File: src/rtl/move_pkg.sv
// ---------------------------------------------------------------------------
// move_pkg
// Shared types and constants for the move receiver: the receive FSM state
// type, the width of a move, the board size and a helper that turns a cell
// index into a one-hot board mask.
// Ports: none (package).
// ---------------------------------------------------------------------------
package move_pkg;

  localparam int MOVE_W    = 4;
  localparam int NUM_CELLS = 9;
  localparam int MAX_CELL  = 8;

  typedef enum logic [1:0] {
    WAIT_REQ,
    ACK_HI,
    CHECK,
    DONE
  } rxState_e;

  // One-hot mask of a cell; indices past the last cell shift out to zero.
  function automatic logic [NUM_CELLS-1:0] cellMask(input logic [MOVE_W-1:0] idx);
    cellMask = NUM_CELLS'(1) << idx;
  endfunction

endpackage

File: src/rtl/move_receiver_if.sv
// ---------------------------------------------------------------------------
// move_receiver_if
// Bundles the sender handshake, the consumer handshake and the board status
// of the move receiver.
// Signals:
//   dt          sender data-request strobe (4-phase)
//   bit0        serial data bit, valid while dt=1
//   ack         receiver acknowledge to the sender
//   move_taken  consumer has taken the presented move
//   clear_board clears the occupancy mask
//   move        received cell index
//   move_valid  one-cycle pulse when a legal move is presented
//   senack      a legal move is held and awaits move_taken
//   move_err    one-cycle pulse when a frame is rejected
//   occupied    cells already claimed by received moves
// Modports: master (sender/consumer side), slave (receiver side).
// ---------------------------------------------------------------------------
interface move_receiver_if;
  import move_pkg::*;

  logic                 dt;
  logic                 bit0;
  logic                 ack;
  logic                 move_taken;
  logic                 clear_board;
  logic [MOVE_W-1:0]    move;
  logic                 move_valid;
  logic                 senack;
  logic                 move_err;
  logic [NUM_CELLS-1:0] occupied;

  modport master (
    output dt, bit0, move_taken, clear_board,
    input  ack, move, move_valid, senack, move_err, occupied
  );

  modport slave (
    input  dt, bit0, move_taken, clear_board,
    output ack, move, move_valid, senack, move_err, occupied
  );

endinterface

File: src/rtl/move_receiver_sync2.sv
// ---------------------------------------------------------------------------
// sync2
// Two-flop synchronizer for a single asynchronous bit.
// Ports:
//   clk   rising-edge clock
//   reset synchronous active-high reset (clears both flops)
//   i_d   asynchronous input
//   o_q   synchronized output, two clocks behind i_d
// ---------------------------------------------------------------------------
module sync2 (
  input  logic clk,
  input  logic reset,
  input  logic i_d,
  output logic o_q
);

  logic r_meta;
  logic r_sync;

  // First flop may go metastable; the second gives it a full cycle to settle.
  always_ff @(posedge clk) begin
    if (reset) begin
      r_meta <= 1'b0;
      r_sync <= 1'b0;
    end else begin
      r_meta <= i_d;
      r_sync <= r_meta;
    end
  end

  assign o_q = r_sync;

endmodule

File: src/rtl/move_receiver.sv
// ---------------------------------------------------------------------------
// move_receiver
// Receives 4-bit moves MSB first over a 4-phase dt/ack handshake (one
// handshake per bit), rejects values past the last cell or already-claimed
// cells, presents legal moves with move_valid/senack until move_taken, and
// keeps the board occupancy mask.
// Ports:
//   clk   rising-edge clock
//   reset synchronous active-high reset
//   bus   move_receiver_if.slave (dt, bit0, move_taken, clear_board in;
//         ack, move, move_valid, senack, move_err, occupied out)
// Build option:
//   MOVE_RX_SYNC_EN  when defined, dt and bit0 pass through sync2
//                    synchronizers (every dt-related latency grows by 2).
// ---------------------------------------------------------------------------
module move_receiver
  import move_pkg::*;
(
  input  logic           clk,
  input  logic           reset,
  move_receiver_if.slave bus
);

  logic w_dt;
  logic w_bit0;

`ifdef MOVE_RX_SYNC_EN
  sync2 u_syncDt (
    .clk   (clk),
    .reset (reset),
    .i_d   (bus.dt),
    .o_q   (w_dt)
  );

  sync2 u_syncBit0 (
    .clk   (clk),
    .reset (reset),
    .i_d   (bus.bit0),
    .o_q   (w_bit0)
  );
`else
  assign w_dt   = bus.dt;
  assign w_bit0 = bus.bit0;
`endif

  rxState_e             r_state;
  rxState_e             w_nextState;
  logic [1:0]           r_count;
  logic [MOVE_W-1:0]    r_shift;
  logic [MOVE_W-1:0]    r_move;
  logic                 r_moveValid;
  logic                 r_senack;
  logic                 r_moveErr;
  logic [NUM_CELLS-1:0] r_occupied;
  logic [NUM_CELLS-1:0] w_cellMask;
  logic [NUM_CELLS-1:0] w_board;
  logic                 w_legal;
  logic                 w_sample;
  logic                 w_bitDone;
  logic                 w_accept;
  logic                 w_reject;
  logic                 w_release;

  // A board cleared in the same cycle as the check counts as empty, so a
  // move onto a cell that is being cleared is accepted.
  assign w_cellMask = cellMask(r_shift);
  assign w_board    = bus.clear_board ? '0 : r_occupied;
  assign w_legal    = (int'(r_shift) <= MAX_CELL) && ((w_board & w_cellMask) == '0);

  // Next-state and per-cycle control strobes for the receive handshake.
  // In DONE, dt is deliberately ignored so the sender is held off until the
  // consumer takes the move.
  always_comb begin
    w_nextState = r_state;
    w_sample    = 1'b0;
    w_bitDone   = 1'b0;
    w_accept    = 1'b0;
    w_reject    = 1'b0;
    w_release   = 1'b0;
    case (r_state)
      WAIT_REQ: begin
        if (w_dt) begin
          w_sample    = 1'b1;
          w_nextState = ACK_HI;
        end
      end
      ACK_HI: begin
        if (!w_dt) begin
          w_bitDone   = 1'b1;
          w_nextState = (r_count == 2'd3) ? CHECK : WAIT_REQ;
        end
      end
      CHECK: begin
        if (w_legal) begin
          w_accept    = 1'b1;
          w_nextState = DONE;
        end else begin
          w_reject    = 1'b1;
          w_nextState = WAIT_REQ;
        end
      end
      DONE: begin
        if (bus.move_taken) begin
          w_release   = 1'b1;
          w_nextState = WAIT_REQ;
        end
      end
      default: w_nextState = WAIT_REQ;
    endcase
  end

  // State, shift register, bit counter and presented move. The 2-bit
  // counter wraps to zero on the fourth bit, so every frame starts at 0.
  always_ff @(posedge clk) begin
    if (reset) begin
      r_state     <= WAIT_REQ;
      r_count     <= 2'd0;
      r_shift     <= '0;
      r_move      <= '0;
      r_moveValid <= 1'b0;
      r_senack    <= 1'b0;
      r_moveErr   <= 1'b0;
    end else begin
      r_state     <= w_nextState;
      r_moveValid <= w_accept;
      r_moveErr   <= w_reject;
      if (w_sample) begin
        r_shift <= {r_shift[MOVE_W-2:0], w_bit0};
      end
      if (w_bitDone) begin
        r_count <= r_count + 2'd1;
      end
      if (w_accept) begin
        r_move   <= r_shift;
        r_senack <= 1'b1;
      end else if (w_release) begin
        r_senack <= 1'b0;
      end
    end
  end

  // Board occupancy. A clear coinciding with an accepted move leaves only
  // the newly claimed cell.
  always_ff @(posedge clk) begin
    if (reset) begin
      r_occupied <= '0;
    end else if (bus.clear_board) begin
      r_occupied <= w_accept ? w_cellMask : '0;
    end else if (w_accept) begin
      r_occupied <= r_occupied | w_cellMask;
    end
  end

  assign bus.ack        = (r_state == ACK_HI);
  assign bus.move       = r_move;
  assign bus.move_valid = r_moveValid;
  assign bus.senack     = r_senack;
  assign bus.move_err   = r_moveErr;
  assign bus.occupied   = r_occupied;

endmodule

File: src/flat_wrapper.sv
// flat-port wrapper written by rule: the top's interface ports become plain ports
module move_receiver_flat import move_pkg::*;
  (clk, reset, bus_dt, bus_bit0, bus_move_taken, bus_clear_board, bus_ack, bus_move, bus_move_valid, bus_senack, bus_move_err, bus_occupied);
  move_receiver_if bus_i ();
  input  logic clk;
  input  logic reset;
  input wire logic [$bits(bus_i.dt)-1:0] bus_dt;
  input wire logic [$bits(bus_i.bit0)-1:0] bus_bit0;
  input wire logic [$bits(bus_i.move_taken)-1:0] bus_move_taken;
  input wire logic [$bits(bus_i.clear_board)-1:0] bus_clear_board;
  output wire logic [$bits(bus_i.ack)-1:0] bus_ack;
  output wire logic [$bits(bus_i.move)-1:0] bus_move;
  output wire logic [$bits(bus_i.move_valid)-1:0] bus_move_valid;
  output wire logic [$bits(bus_i.senack)-1:0] bus_senack;
  output wire logic [$bits(bus_i.move_err)-1:0] bus_move_err;
  output wire logic [$bits(bus_i.occupied)-1:0] bus_occupied;
  assign bus_i.dt = bus_dt;
  assign bus_i.bit0 = bus_bit0;
  assign bus_i.move_taken = bus_move_taken;
  assign bus_i.clear_board = bus_clear_board;
  assign bus_ack = bus_i.ack;
  assign bus_move = bus_i.move;
  assign bus_move_valid = bus_i.move_valid;
  assign bus_senack = bus_i.senack;
  assign bus_move_err = bus_i.move_err;
  assign bus_occupied = bus_i.occupied;
  move_receiver u_core (.clk(clk), .reset(reset), .bus(bus_i));
endmodule
File: config.mk
export PLATFORM = ihp-sg13g2
export DESIGN_NAME = move_receiver_flat
export DESIGN_NICKNAME = d
export VERILOG_FILES = /design/src/rtl/move_pkg.sv /design/src/rtl/move_receiver_if.sv /design/src/rtl/move_receiver_sync2.sv /design/src/rtl/move_receiver.sv /design/src/flat_wrapper.sv
export SDC_FILE = /design/constraint.sdc
export NUM_CORES = 1
export LEC_CHECK = 0
export BUFFER_PORTS_ARGS = -buffer_cell sg13g2_buf_1
export CAP_MARGIN = 0
export CORE_MARGIN = 24
export CORE_UTILIZATION = 56
export DETAILED_ROUTE_END_ITERATION = 8
export HOLD_SLACK_MARGIN = 0.08
export PLACE_DENSITY_LB_ADDON = 0.3
export SLEW_MARGIN = 20
export SYNTH_ARGS = -nofsm -noshare
export SYNTH_HDL_FRONTEND = slang
export SYNTH_SLANG_ARGS = --single-unit
File: constraint.sdc
create_clock -name clk -period 1.7 [get_ports clk]
set_clock_uncertainty 0.1 [all_clocks]
set_input_delay 0.34 -clock clk [delete_from_list [all_inputs] [get_ports clk]]
set_output_delay 0.34 -clock clk [all_outputs]
set_load 0.02 [all_outputs]
; ---- After elaboration in Yosys (flattened, before gate mapping)
; Cells that the tools add are included.
[word_totals]
register_bits = 24
latchBits = 0
ramBits = 0
romBits = 0
inputBits = 6
out_inout_bits = 17
mem_count = 0
[classes]
add_sub_neg = 1
multipliers = 0
div_mod_pow = 0
n_lt_le_gt_ge = 1
n_eq_ne = 7
n_shift = 1
mux = 21
bitwise_logic = 3
reduce_logical = 7
[ops]
columns = cell, n
row1 = two-way mux 9 bit, 4
row2 = two-way mux 1 bit, 11
row3 = two-way mux 2 bit, 5
row4 = bitwise AND 9 bit, 1
row5 = logical NOT 9 bit, 1
row6 = bitwise OR 9 bit, 1
row7 = "left shift 1 x 4 -> 9 bit, first input constant", 1
row8 = case mux 2 bit (4 select lines), 1
row9 = "== test 2 bit, second input constant", 3
row10 = "inequality test 2 bit, second input constant", 3
row11 = "<= comparator 4 bit, second input constant", 1
row12 = nonzero test 2 bit, 2
row13 = AND reduction 3 bit, 1
row14 = "adder 2 x 1 -> 2 bit, second input constant", 1
row15 = "== test 2 x 1 -> 1 bit, second input constant", 1
row16 = logical NOT 2 bit, 1
row17 = OR reduction 2 bit, 1
row18 = logical AND 1 bit, 1
row19 = inverter 1 bit, 1

; ---- Depth between registers and ports, before layout
; Gate-level depths: netlist of run 1.
[logic_depth]
depth_word = 8
depth_mapped = 6

; ---- Worst setup path after synthesis of run 1
; No wires, ideal clock.
[synth_path]
path_type = input port to flip-flop
start = in bus_clear_board
end = reg u_core.r_move[3], in the netlist u_core.bus.move[3]
setup_ns = 0.122
arrival_time_ns = 1.090
setup_slack_ns = 0.389
stages = 6
n_path_buf = 1
path_cell_list = buf_8 nor2b_1 o21ai_1 o21ai_1 nor3_2 mux2_1
[synth_via]
elab_chain_cells = 6
[synth_lines]
columns = item, line_no
row1 = "start, declared", flat_wrapper.sv:10  ; input wire logic [$bits(bus_i.clear_board)-1:0] bus_clear_board;
row2 = two-way mux 9 bit, move_receiver.sv:67  ; assign w_board = bus.clear_board ? '0 : r_occupied;
row3 = bitwise AND 9 bit, move_receiver.sv:68  ; assign w_legal = (int'(r_shift) <= MAX_CELL) && ((w_board & w_cellMask) == '0);
row4 = logical NOT 9 bit, move_receiver.sv:68
row5 = logical AND 1 bit, move_receiver.sv:68
row6 = two-way mux 1 bit, move_receiver.sv:94  ; if (w_legal) begin
row7 = two-way mux 1 bit, move_receiver.sv:80  ; case (r_state)
row8 = "end signal, assigned", move_receiver.sv:134  ; r_move <= r_shift;
row9 = "end, declared", move_receiver.sv:50  ; logic [MOVE_W-1:0] r_move;
; No other way between the ends.
; A chain may end at the register's enable or synchronous reset.

; ---- Worst setup path in the final report of run 1
[layout_path]
start = reg u_core.r_shift[1]
end = reg u_core.r_occupied[0], in the netlist u_core.bus.occupied[0]
[layout_via]
elab_chain_cells = 8
[layout_lines]
columns = item, line_no
row1 = "start, declared", move_receiver.sv:49  ; logic [MOVE_W-1:0] r_shift;
row2 = "start signal, assigned", move_receiver.sv:128  ; r_shift <= {r_shift[MOVE_W-2:0], w_bit0};
row3 = left shift 1 x 4 -> 9 bit, move_pkg.sv:23  ; cellMask = NUM_CELLS'(1) << idx;
row4 = bitwise AND 9 bit, move_receiver.sv:68
row5 = logical NOT 9 bit, move_receiver.sv:68
row6 = logical AND 1 bit, move_receiver.sv:68
row7 = two-way mux 1 bit, move_receiver.sv:94
row8 = two-way mux 1 bit, move_receiver.sv:80
row9 = two-way mux 9 bit, move_receiver.sv:148  ; r_occupied <= w_accept ? w_cellMask : '0;
row10 = two-way mux 9 bit, move_receiver.sv:147  ; end else if (bus.clear_board) begin
row11 = "end signal, assigned", move_receiver.sv:148
row12 = "end signal, assigned", move_receiver.sv:150  ; r_occupied <= r_occupied | w_cellMask;
row13 = "end, declared", move_receiver.sv:54  ; logic [NUM_CELLS-1:0] r_occupied;
; Parallel ways exist; a longest one is shown, timed or not. The select of a mux whose other input is x is not followed.

==> impl_metrics.prom, run 1 <==
# TYPE chip_impl_metric gauge
chip_impl_info{name="run_status",value="finished, final reports clean"} 1
chip_impl_metric{name="wl",unit="um"} 4236
chip_impl_metric{name="cts_max_level",unit=""} 2
chip_impl_metric{name="reg2reg_setup_slack",unit="ps"} 160
chip_impl_info{name="worst_hold_path_type",value="register to register"} 1
chip_impl_metric{name="yosysUniqueCellTypes",unit=""} 27
chip_impl_metric{name="core.rowCount",unit=""} 16
chip_impl_metric{name="tap-cell-count",unit=""} 0
chip_impl_metric{name="setup_tns",unit="ps"} 0
chip_impl_metric{name="fanout_violations",unit=""} 0
chip_impl_metric{name="min_path_cells",unit=""} 2
chip_impl_metric{name="worst-path-max-fanout",unit=""} 7
chip_impl_metric{name="tritoncts_num_sinks",unit=""} 24
chip_impl_metric{name="maximum_clock_frequency",unit="GHz"} 0.6491
chip_impl_metric{name="drc_errors",unit=""} 0
chip_impl_metric{name="globalRouteOverflowTotal",unit=""} 0
chip_impl_info{name="synth_largest_area_cell",value="sg13g2_dfrbpq_1"} 1
chip_impl_metric{name="fin_nets",unit=""} 202
chip_impl_metric{name="die-height",unit="um"} 113.5
chip_impl_metric{name="synthDominantCellAreaShare",unit=""} 0.4891
chip_impl_metric{name="period_minus_slack",unit="ps"} 1540
chip_impl_metric{name="final_critical_path_share_of_the_clock_period",unit=""} 0.9062
chip_impl_metric{name="multiInputGateArea",unit="um2"} 1003
chip_impl_info{name="holdPathEnd",value="u_core.bus.occupied[7]"} 1
chip_impl_metric{name="drt_first_pass_iters",unit=""} 4
chip_impl_metric{name="finish.cell_count_without_fillers",unit=""} 194
chip_impl_metric{name="worst_setup_hold_path_clk_slew",unit="ps"} 70
chip_impl_metric{name="die_width",unit="um"} 113.5
chip_impl_metric{name="cp.required",unit="ps"} 1680
chip_impl_metric{name="synthesis.area_per_instance",unit="um2"} 16.81
chip_impl_metric{name="cts_resized",unit=""} 0
chip_impl_info{name="netlist_top_cells_area",value="sg13g2_dfrbpq_1, sg13g2_buf_8, sg13g2_o21ai_1"} 1
chip_impl_metric{name="report.final.setup_viol",unit=""} 0
chip_impl_metric{name="cts.repair_timing.setup_buffer_count",unit=""} 0
chip_impl_info{name="hold_path_startpoint",value="u_core.bus.occupied[7]"} 1
chip_impl_metric{name="layout_setup_ws",unit="ps"} 159.5
chip_impl_metric{name="post_synth_inst_count",unit=""} 143
chip_impl_metric{name="finish.utilization",unit=""} 0.6760
chip_impl_metric{name="dieArea",unit="um2"} 12890
chip_impl_metric{name="synth-seq-cells",unit=""} 24
chip_impl_metric{name="slew_of_the_pin_with_the_lowest_slew_margin",unit="ps"} 411.4
chip_impl_metric{name="rr_worst_depth",unit=""} 7
chip_impl_metric{name="ioPinCount",unit=""} 23
chip_impl_info{name="regToRegEndpoint",value="u_core.bus.occupied[0]"} 1
chip_impl_info{name="clock_tree_from_tritoncts",value="built"} 1
chip_impl_metric{name="regArea",unit="um2"} 1176
chip_impl_metric{name="synthesis_to_finish_area_growth",unit="%"} 11.02
chip_impl_metric{name="cts-buffers-inserted",unit=""} 5
chip_impl_metric{name="route.detailed.vias_per_inst",unit=""} 5.634
chip_impl_metric{name="antenna_violations_before_repair",unit=""} 0
chip_impl_info{name="layout.cells.most_common",value="sg13g2_buf_1"} 1
chip_impl_metric{name="gp_congestion",unit=""} 0.4681
chip_impl_metric{name="clock_latency",unit="ps"} 200
chip_impl_metric{name="start_util",unit=""} 0.6089
chip_impl_info{name="cts-root-buf",value="sg13g2_buf_2"} 1
chip_impl_metric{name="number_of_global_route_vias_before_repair",unit=""} 1105
chip_impl_metric{name="place.detailed.instances",unit=""} 189
chip_impl_metric{name="vdd_drop_max",unit="mV"} 2.500
chip_impl_metric{name="drtAntennaViolNets",unit=""} 0
chip_impl_metric{name="drt_iter0_drc",unit=""} 105
chip_impl_info{name="crit_path_end_kind",value="register"} 1
chip_impl_metric{name="cap_viol_max_count",unit=""} 0
chip_impl_info{name="crit-reg2reg-launch",value="u_core.r_shift[1]"} 1
chip_impl_metric{name="yosys_warnings",unit=""} 1
chip_impl_metric{name="place_hpwl",unit="um"} 3410
chip_impl_metric{name="timing.final.max_slew_violations",unit=""} 0
chip_impl_info{name="worstSetupPathType",value="register to register"} 1
chip_impl_metric{name="antenna_cells",unit=""} 0
chip_impl_metric{name="postCtsHoldBufs",unit=""} 0
chip_impl_metric{name="critPathArrivalTime",unit="ps"} 1520
chip_impl_metric{name="grt_first_pass_wirelength",unit="um"} 6732
chip_impl_metric{name="timing.max_slew.rel_slack",unit=""} 0.8359
chip_impl_metric{name="fillers",unit=""} 198
chip_impl_metric{name="grtUsageTotal",unit=""} 0.04789
chip_impl_metric{name="design.core.area",unit="um2"} 3948
chip_impl_metric{name="synth_seq_area_share",unit=""} 0.4891
chip_impl_metric{name="hold_vio_cnt_final",unit=""} 0
chip_impl_info{name="worstSetupStartpointType",value="register"} 1
chip_impl_metric{name="routedWlPerCell",unit="um"} 21.84
chip_impl_info{name="grt_setup_unrepaired",value="false"} 1
chip_impl_metric{name="post-place-ws",unit="ps"} 128.1
chip_impl_metric{name="clock_tree.buffer_depth",unit=""} 2
chip_impl_metric{name="io_buffers",unit=""} 22
chip_impl_metric{name="routed-via-count",unit=""} 1093
chip_impl_metric{name="leakage",unit="nW"} 90.30
chip_impl_metric{name="grt_start_max_net_pins",unit=""} 9
chip_impl_metric{name="layout-drive-gt1-share",unit=""} 0.05155
chip_impl_metric{name="power_density",unit="nW/um2"} 367.4
chip_impl_info{name="layout_common_cells",value="sg13g2_buf_1, sg13g2_dfrbpq_1, sg13g2_tiehi, sg13g2_nand2_1, sg13g2_o21ai_1"} 1
chip_impl_metric{name="post_synth_instance_area",unit="um2"} 2404
[sequential cells by signal, summed over array words and instances (netlist names)]
| register | flops |
|---|---|
| u_core.bus.move | 4 |
| u_core.bus.move_valid | 1 |
| u_core.r_state | 2 |
| u_core.r_shift | 4 |
| u_core.bus.move_err | 1 |
| u_core.r_count | 2 |
| u_core.bus.occupied | 9 |
| u_core.bus.senack | 1 |
[cells by family (layout without fill, tap and decap cells)]
family,Yosys count,after routing,synth area share
compound gates,27,27,0.1117
simple gates,69,69,0.2634
mux,4,4,0.03019
flops,24,24,0.4891
xor+xnor,2,2,0.01208
buf+inv,16,44,0.09057
other cells,1,24,0.003019
[how the worst max path moves through the flow]
| stage | endpoint | cells after the start | start |
|---|---|---|---|
| 3_5_place_dp | u_core.bus.occupied[0] | 7 | bus_clear_board |
| 3_3_place_gp | u_core.bus.occupied[2] | 7 | bus_clear_board |
| 4_1_cts | u_core.bus.occupied[0] | 7 | u_core.r_shift[1] |
| 2_1_floorplan | u_core.bus.move[3] | 6 | bus_clear_board |
| 6_report | u_core.bus.occupied[0] | 7 | u_core.r_shift[1] |
| 5_1_grt | u_core.bus.occupied[0] | 7 | u_core.r_shift[1] |
[layer usage]
metal,routed length [um],vias up,track usage
Metal5,5,-,0
Metal4,86,2,0
Metal3,1774,33,0.07173
Metal2,2369,481,0.1265
Metal1,-,577,-
[Yosys cell counts]
| master | instances |
|---|---|
| sg13g2_a21o_1 | 5 |
| sg13g2_a21oi_1 | 7 |
| sg13g2_a22oi_1 | 3 |
| sg13g2_and2_1 | 5 |
| sg13g2_buf_1 | 2 |
| sg13g2_buf_8 | 7 |
| sg13g2_dfrbpq_1 | 24 |
| sg13g2_inv_1 | 7 |
| sg13g2_mux2_1 | 4 |
| sg13g2_nand2_1 | 14 |
| sg13g2_nand2b_1 | 9 |
| sg13g2_nand3_1 | 2 |
| sg13g2_nand4_1 | 1 |
| sg13g2_nor2_1 | 7 |
| sg13g2_nor2b_1 | 11 |
| sg13g2_nor3_1 | 7 |
| sg13g2_nor3_2 | 1 |
| sg13g2_nor4_1 | 5 |
| sg13g2_o21ai_1 | 12 |
| sg13g2_or2_1 | 1 |
| sg13g2_or2_2 | 1 |
| sg13g2_or3_1 | 2 |
| sg13g2_or3_2 | 2 |
| sg13g2_or4_2 | 1 |
| sg13g2_tiehi | 1 |
| sg13g2_xnor2_1 | 1 |
| sg13g2_xor2_1 | 1 |
[power by group]
group,internal [mW],switching (mW)
Combinational,0.0170,0.0281
Sequential,0.763,0.00497
Clock,0.0589,0.109
[per-stage QoR]
step / power, mW / cell area (um2) / hold WS, ps
finish: 0.9806 / 2669 / 210.0
global route: 1.009 / 2669 / 186.6
CTS: 0.9820 / 2669 / 206.1
detailed placement: 0.8252 / 2624 / 191.0
global placement: 0.8241 / 2624 / 185.8
floorplan: 0.8242 / 2571 / 208.4
[cell type report]
type / count / share of cell area
clock buffers: 5 / 0.01700
inverters: 7 / 0.01428
multi-input cells: 102 / 0.3759
flip-flops and latches: 24 / 0.4405
tie cells: 24 / 0.06526
repair buffers: 32 / 0.08702
[critical path: stages, from the launching register on]
cell,delay (ps)
sg13g2_dfrbpq_1,280
sg13g2_buf_1,160
sg13g2_nor2b_1,150
sg13g2_nand4_1,150
sg13g2_o21ai_1,160
sg13g2_nor3_2,140
sg13g2_buf_1,150
sg13g2_a21o_1,140
Power figures use the tool's default switching activity.
==> inputs of run 2 (changes only) <==
--- a/config.mk
+++ b/config.mk
@@ -7,8 +7,10 @@
 export LEC_CHECK = 0
 export BUFFER_PORTS_ARGS = -buffer_cell sg13g2_buf_1
 export CAP_MARGIN = 0
+export CELL_PAD_IN_SITES_DETAIL_PLACEMENT = 1
+export CELL_PAD_IN_SITES_GLOBAL_PLACEMENT = 2
 export CORE_MARGIN = 24
-export CORE_UTILIZATION = 56
+export CORE_UTILIZATION = 37
 export DETAILED_ROUTE_END_ITERATION = 8
 export HOLD_SLACK_MARGIN = 0.08
 export PLACE_DENSITY_LB_ADDON = 0.3
==> constraint.sdc (replaced) <==
create_clock -name clk -period 1.75 [get_ports clk]
set_clock_uncertainty 0.1 [all_clocks]
set_input_delay 0 -clock clk [delete_from_list [all_inputs] [get_ports clk]]
set_output_delay 0 -clock clk [all_outputs]
set_load 0.02 [all_outputs]
==> impl_metrics.prom, run 2 (synthesis gave the netlist of run 1 again) <==
# TYPE chip_impl_metric gauge
chip_impl_metric{name="cts-buffers-inserted",unit=""} 5
chip_impl_metric{name="power_density",unit="nW/um2"} 361.7
chip_impl_info{name="crit-reg2reg-launch",value="u_core.r_shift[0]"} 1
chip_impl_metric{name="drt_iter0_drc",unit=""} 49
chip_impl_metric{name="maximum_clock_frequency",unit="GHz"} 0.6151
chip_impl_metric{name="synthesis_to_finish_area_growth",unit="%"} 17.66
chip_impl_metric{name="clock_latency",unit="ps"} 190
chip_impl_metric{name="finish.utilization",unit=""} 0.4668
chip_impl_metric{name="largest_register_ffs",unit=""} 9
chip_impl_metric{name="tap-cell-count",unit=""} 0
chip_impl_metric{name="fin_nets",unit=""} 214
chip_impl_metric{name="grt_start_max_net_pins",unit=""} 9
chip_impl_metric{name="timing.final.max_slew_violations",unit=""} 0
chip_impl_metric{name="cts_resized",unit=""} 0
chip_impl_metric{name="io_buffers",unit=""} 22
chip_impl_metric{name="post-place-ws",unit="ps"} 262.2
chip_impl_metric{name="total_power",unit="mW"} 1.023
chip_impl_metric{name="route.detailed.vias_per_inst",unit=""} 5.277
chip_impl_metric{name="die_width",unit="um"} 128.6
chip_impl_metric{name="ioPinCount",unit=""} 23
chip_impl_info{name="worstSetupStartpointType",value="register"} 1
chip_impl_info{name="regToRegEndpoint",value="u_core.r_state[0]"} 1
chip_impl_metric{name="design.core.area",unit="um2"} 6060
chip_impl_metric{name="fanout_violations",unit=""} 0
chip_impl_metric{name="tritoncts_num_sinks",unit=""} 24
chip_impl_metric{name="gp_congestion",unit=""} 0.4692
chip_impl_metric{name="timing.hold.ws",unit="ps"} 121.8
chip_impl_info{name="layout.cells.most_common",value="sg13g2_buf_1"} 1
chip_impl_metric{name="dieArea",unit="um2"} 16540
chip_impl_metric{name="wl",unit="um"} 4770
chip_impl_metric{name="clock_tree.buffer_depth",unit=""} 2
chip_impl_info{name="layout_common_cells",value="sg13g2_buf_1, sg13g2_dfrbpq_1, sg13g2_tiehi, sg13g2_nand2_1, sg13g2_o21ai_1"} 1
chip_impl_metric{name="final_critical_path_share_of_the_clock_period",unit=""} 0.9290
chip_impl_metric{name="globalRouteOverflowTotal",unit=""} 0
chip_impl_info{name="crit_path_end_kind",value="register"} 1
chip_impl_metric{name="vdd_drop_max",unit="mV"} 1.895
chip_impl_metric{name="drc_errors",unit=""} 0
chip_impl_metric{name="period_minus_slack",unit="ps"} 1626
chip_impl_metric{name="place_hpwl",unit="um"} 3695
chip_impl_metric{name="core.rowCount",unit=""} 20
chip_impl_metric{name="setup_tns",unit="ps"} 0
chip_impl_metric{name="timing.max_slew.rel_slack",unit=""} 0.8307
chip_impl_metric{name="drt_first_pass_iters",unit=""} 4
chip_impl_metric{name="slew_of_the_pin_with_the_lowest_slew_margin",unit="ps"} 424.4
chip_impl_metric{name="grt_first_pass_wirelength",unit="um"} 7747
chip_impl_metric{name="antenna_cells",unit=""} 0
chip_impl_info{name="grt_setup_unrepaired",value="false"} 1
chip_impl_info{name="clock_tree_from_tritoncts",value="built"} 1
chip_impl_metric{name="post_dp_cell_area",unit="um2"} 2631
chip_impl_metric{name="fillers",unit=""} 452
chip_impl_metric{name="cap_viol_max_count",unit=""} 0
chip_impl_metric{name="fin_area",unit="um2"} 2829
chip_impl_metric{name="worst-path-max-fanout",unit=""} 8
chip_impl_metric{name="worst_setup_hold_path_clk_slew",unit="ps"} 50
chip_impl_metric{name="rr_worst_depth",unit=""} 7
chip_impl_metric{name="report.final.setup_viol",unit=""} 0
chip_impl_metric{name="cts_max_level",unit=""} 2
chip_impl_info{name="worstSetupPathType",value="register to register"} 1
chip_impl_metric{name="min_path_cells",unit=""} 4
chip_impl_metric{name="grtUsageTotal",unit=""} 0.04256
chip_impl_metric{name="hold_vio_cnt_final",unit=""} 0
chip_impl_metric{name="routedWlPerCell",unit="um"} 23.16
chip_impl_metric{name="critPathArrivalTime",unit="ps"} 1600
chip_impl_metric{name="finish.cell_count_without_fillers",unit=""} 206
chip_impl_info{name="holdPathEnd",value="u_core.bus.occupied[8]"} 1
chip_impl_metric{name="cp.required",unit="ps"} 1730
chip_impl_info{name="cts-root-buf",value="sg13g2_buf_4"} 1
chip_impl_metric{name="reg2reg_setup_slack",unit="ps"} 120
chip_impl_info{name="worst_hold_path_type",value="primary input to register"} 1
chip_impl_metric{name="layout-drive-gt1-share",unit=""} 0.04854
chip_impl_metric{name="antenna_violations_before_repair",unit=""} 0
chip_impl_info{name="hold_path_startpoint",value="bus_clear_board"} 1
chip_impl_metric{name="routed-via-count",unit=""} 1087
chip_impl_metric{name="start_util",unit=""} 0.3967
chip_impl_metric{name="place.detailed.instances",unit=""} 190
chip_impl_metric{name="layout_setup_ws",unit="ps"} 124.2
chip_impl_metric{name="number_of_global_route_vias_before_repair",unit=""} 1218
chip_impl_metric{name="die-height",unit="um"} 128.6
chip_impl_metric{name="drtAntennaViolNets",unit=""} 0
chip_impl_info{name="run_status",value="finished, final reports clean"} 1
chip_impl_metric{name="leakage",unit="nW"} 189.2
run 2: layer usage:
metal / routed length (um) / track usage
Metal5: 0 / 0
Metal4: 2 / 0
Metal3: 1977 / 0.06389
Metal2: 2790 / 0.1120
run 2: worst max path at each step:
stage | start | end
global placement | u_core.r_shift[0] | u_core.bus.occupied[1]
floorplan | u_core.r_shift[2] | u_core.bus.move[3]
detailed placement | u_core.r_shift[0] | u_core.bus.occupied[2]
finish | u_core.r_shift[0] | u_core.r_state[0]
CTS | u_core.r_shift[0] | u_core.r_state[0]
global route | u_core.r_shift[0] | u_core.r_state[0]
run 2: final cells by class:
class / instances / area (um2) / area share
inverter: 7 / 38.10 / 0.01347
timing repair buffer: 44 / 364.7 / 0.1289
sequential: 24 / 1176 / 0.4157
multi-input combinational: 102 / 1003 / 0.3547
clock buffer: 5 / 72.58 / 0.02566
tie: 24 / 174.2 / 0.06158
run 2: report_power, final:
part	internal, mW	total, mW	switching (mW)
Combinational	0.0228	0.0529	0.0301
Clock	0.105	0.221	0.116
Sequential	0.745	0.749	0.00379
run 2: critical path, cell delays in order, from the launching register on:
cell,delay [ps]
sg13g2_dfrbpq_1,220
sg13g2_buf_1,160
sg13g2_and2_1,140
sg13g2_a22oi_1,80
sg13g2_o21ai_1,220
sg13g2_or4_2,170
sg13g2_a21oi_1,50
sg13g2_dlygate4sd3_1,370
run 2: what timing repair did:
action | in CTS | in global routing
hold buffers | 5 | 0
endpoints found under the setup margin | 0 | 1
endpoints found under the hold margin | 8 | 0
setup buffers | 0 | 6
==> inputs of run 3 (changes only) <==
--- a/config.mk
+++ b/config.mk
@@ -10,10 +10,12 @@
 export CELL_PAD_IN_SITES_DETAIL_PLACEMENT = 1
 export CELL_PAD_IN_SITES_GLOBAL_PLACEMENT = 2
 export CORE_MARGIN = 24
-export CORE_UTILIZATION = 37
+export CORE_UTILIZATION = 38
+export CTS_BUF_LIST = sg13g2_buf_8
 export DETAILED_ROUTE_END_ITERATION = 8
 export HOLD_SLACK_MARGIN = 0.08
 export PLACE_DENSITY_LB_ADDON = 0.3
+export SKIP_CTS_REPAIR_TIMING = 1
 export SLEW_MARGIN = 20
 export SYNTH_ARGS = -nofsm -noshare
 export SYNTH_HDL_FRONTEND = slang
==> impl_metrics.prom, run 3 (synthesis gave the netlist of run 1 again) <==
# TYPE chip_impl_metric gauge
chip_impl_metric{name="grt_start_max_net_pins",unit=""} 9
chip_impl_metric{name="drt_iter0_drc",unit=""} 55
chip_impl_metric{name="tap-cell-count",unit=""} 0
chip_impl_metric{name="cts_max_level",unit=""} 2
chip_impl_metric{name="globalRouteOverflowTotal",unit=""} 0
chip_impl_metric{name="period_minus_slack",unit="ps"} 1515
chip_impl_metric{name="drt_first_pass_iters",unit=""} 4
chip_impl_metric{name="route.detailed.vias_per_inst",unit=""} 5.464
chip_impl_info{name="critical_path.top_delay_family",value="buffers and inverters"} 1
chip_impl_metric{name="hold_vio_cnt_final",unit=""} 0
chip_impl_metric{name="multiInputGateArea",unit="um2"} 1003
chip_impl_metric{name="internal_power",unit="mW"} 0.9781
chip_impl_info{name="worstSetupStartpointType",value="register"} 1
chip_impl_metric{name="final_critical_path_share_of_the_clock_period",unit=""} 0.8657
chip_impl_info{name="layout.cells.most_common",value="sg13g2_buf_1"} 1
chip_impl_metric{name="io_buffers",unit=""} 22
chip_impl_metric{name="wl",unit="um"} 4528
chip_impl_metric{name="design.core.area",unit="um2"} 5988
chip_impl_metric{name="place_hpwl",unit="um"} 3693
chip_impl_metric{name="maximum_clock_frequency",unit="GHz"} 0.6600
chip_impl_info{name="timing.critical_path.mode_cell",value="sg13g2_buf_1"} 1
chip_impl_metric{name="net-switching-power",unit="mW"} 0.1670
chip_impl_metric{name="regArea",unit="um2"} 1176
chip_impl_metric{name="timing.hold.ws",unit="ps"} 64.34
chip_impl_metric{name="worst_setup_hold_path_clk_slew",unit="ps"} 30
chip_impl_metric{name="die_width",unit="um"} 127.5
chip_impl_metric{name="critPathArrivalTime",unit="ps"} 1440
chip_impl_metric{name="timing.final.max_slew_violations",unit=""} 0
chip_impl_metric{name="number_of_global_route_vias_before_repair",unit=""} 1139
chip_impl_metric{name="cap_viol_max_count",unit=""} 0
chip_impl_metric{name="seq_power_share",unit=""} 0.657
chip_impl_metric{name="finish.cell_count_without_fillers",unit=""} 196
chip_impl_info{name="cts-root-buf",value="sg13g2_buf_8"} 1
chip_impl_metric{name="setup_tns",unit="ps"} 0
chip_impl_metric{name="clock_tree.buffer_depth",unit=""} 2
chip_impl_metric{name="fin_area",unit="um2"} 2774
chip_impl_metric{name="gp_congestion",unit=""} 0.4975
chip_impl_metric{name="grtUsageTotal",unit=""} 0.04149
chip_impl_info{name="library_cell_contributing_the_largest_single_delay_on_the_critical_path",value="sg13g2_nor3_2"} 1
chip_impl_metric{name="post_dp_cell_area",unit="um2"} 2624
chip_impl_metric{name="dieArea",unit="um2"} 16270
chip_impl_metric{name="fanout_violations",unit=""} 0
chip_impl_metric{name="cp_slowest_stage_delay",unit="ps"} 240
chip_impl_info{name="run_status",value="finished, final reports clean"} 1
chip_impl_metric{name="routedWlPerCell",unit="um"} 23.10
chip_impl_metric{name="synthesis_to_finish_area_growth",unit="%"} 15.40
chip_impl_metric{name="power.combinational.fraction",unit=""} 0.041
chip_impl_info{name="grt_setup_unrepaired",value="false"} 1
chip_impl_metric{name="fin_nets",unit=""} 204
chip_impl_metric{name="ioPinCount",unit=""} 23
chip_impl_metric{name="start_util",unit=""} 0.4015
chip_impl_metric{name="wp_buf_inv",unit=""} 2
chip_impl_metric{name="slew_of_the_pin_with_the_lowest_slew_margin",unit="ps"} 402.9
chip_impl_metric{name="largest_register_ffs",unit=""} 9
chip_impl_metric{name="drtAntennaViolNets",unit=""} 0
chip_impl_metric{name="fillers",unit=""} 438
chip_impl_metric{name="leakage",unit="nW"} 190.6
chip_impl_metric{name="vdd_drop_max",unit="mV"} 2.630
chip_impl_metric{name="timing.max_slew.rel_slack",unit=""} 0.8393
chip_impl_metric{name="report.final.setup_viol",unit=""} 0
chip_impl_metric{name="power_density",unit="nW/um2"} 412.8
chip_impl_info{name="worst_hold_path_type",value="primary input to register"} 1
chip_impl_info{name="cp_cell_sequence",value="buf_1 -> nor2_1 -> a22oi_1 -> o21ai_1 -> nor3_2 -> buf_1 -> mux2_1"} 1
chip_impl_metric{name="die-height",unit="um"} 127.5
chip_impl_metric{name="worst-path-max-fanout",unit=""} 8
chip_impl_metric{name="layout-drive-gt1-share",unit=""} 0.05102
chip_impl_info{name="crit_path_end_kind",value="register"} 1
chip_impl_metric{name="antenna_violations_before_repair",unit=""} 0
chip_impl_metric{name="sw_frac_of_total",unit=""} 0.1458
chip_impl_metric{name="drc_errors",unit=""} 0
chip_impl_info{name="layout_common_cells",value="sg13g2_buf_1, sg13g2_dfrbpq_1, sg13g2_tiehi, sg13g2_nand2_1, sg13g2_o21ai_1"} 1
chip_impl_metric{name="antenna_cells",unit=""} 0
chip_impl_metric{name="core.rowCount",unit=""} 20
chip_impl_metric{name="cts-buffers-inserted",unit=""} 5
chip_impl_metric{name="routed-via-count",unit=""} 1071
chip_impl_metric{name="grt_first_pass_wirelength",unit="um"} 7272
chip_impl_metric{name="clkPwrFrac",unit=""} 0.302
chip_impl_info{name="worstSetupPathType",value="register to register"} 1
chip_impl_metric{name="clock_latency",unit="ps"} 140
chip_impl_metric{name="cp.required",unit="ps"} 1670
chip_impl_info{name="clock_tree_from_tritoncts",value="built"} 1
chip_impl_metric{name="place.detailed.instances",unit=""} 189
chip_impl_metric{name="tritoncts_num_sinks",unit=""} 24
## run 3: path summary, 6_finish.rpt
kind	to	slack [ps]	from	depth (start not counted)
max	u_core.bus.move[3]	230	u_core.r_shift[1]	7
max reg2reg	u_core.bus.move[3]	230	u_core.r_shift[1]	7
min reg2reg	u_core.bus.move[2]	190	u_core.bus.move[2]	2
min	u_core.bus.senack	60	bus_move_taken	4
## run 3: routing by layer
metal,up-vias,routed length (um),GRT usage
Metal2,482,2637,0.1074
Metal5,-,0,0
Metal4,0,25,0
Metal1,583,-,-
Metal3,6,1865,0.06360
## run 3: area by class of cell
class / count / area share
Sequential cell: 24 / 0.4238
Multi-Input combinational cell: 102 / 0.3617
Timing Repair Buffer: 34 / 0.09549
Tie cell: 24 / 0.06279
Clock buffer: 5 / 0.04251
Inverter: 7 / 0.01373
## run 3: worst reg2reg max path: stages (launching register included)
cell             delay (ps)
sg13g2_dfrbpq_1         220
sg13g2_buf_1            170
sg13g2_nor2_1            80
sg13g2_a22oi_1          100
sg13g2_o21ai_1          170
sg13g2_nor3_2           240
sg13g2_buf_1            150
sg13g2_mux2_1           170
## run 3: power groups by stage
stage          sequential [mW]  combinational [mW]  clock, mW
2_1_floorplan            0.758              0.0429          0
3_3_place_gp             0.759              0.0439          0
3_5_place_dp             0.759              0.0440          0
4_1_cts                  0.752              0.0443      0.357
5_1_grt                  0.752              0.0534      0.381
6_report                 0.752              0.0474      0.346
## run 3: metrics by stage
stage	setup WS [ps]	power, mW	utilization
after CTS	227.0	1.153	0.4579
after floorplan	533.3	0.8006	-
after global placement	274.9	0.8025	0.4382
after global routing	98.93	1.187	0.4633
final	234.9	1.145	0.4633
after detailed placement	234.9	0.8029	0.4382
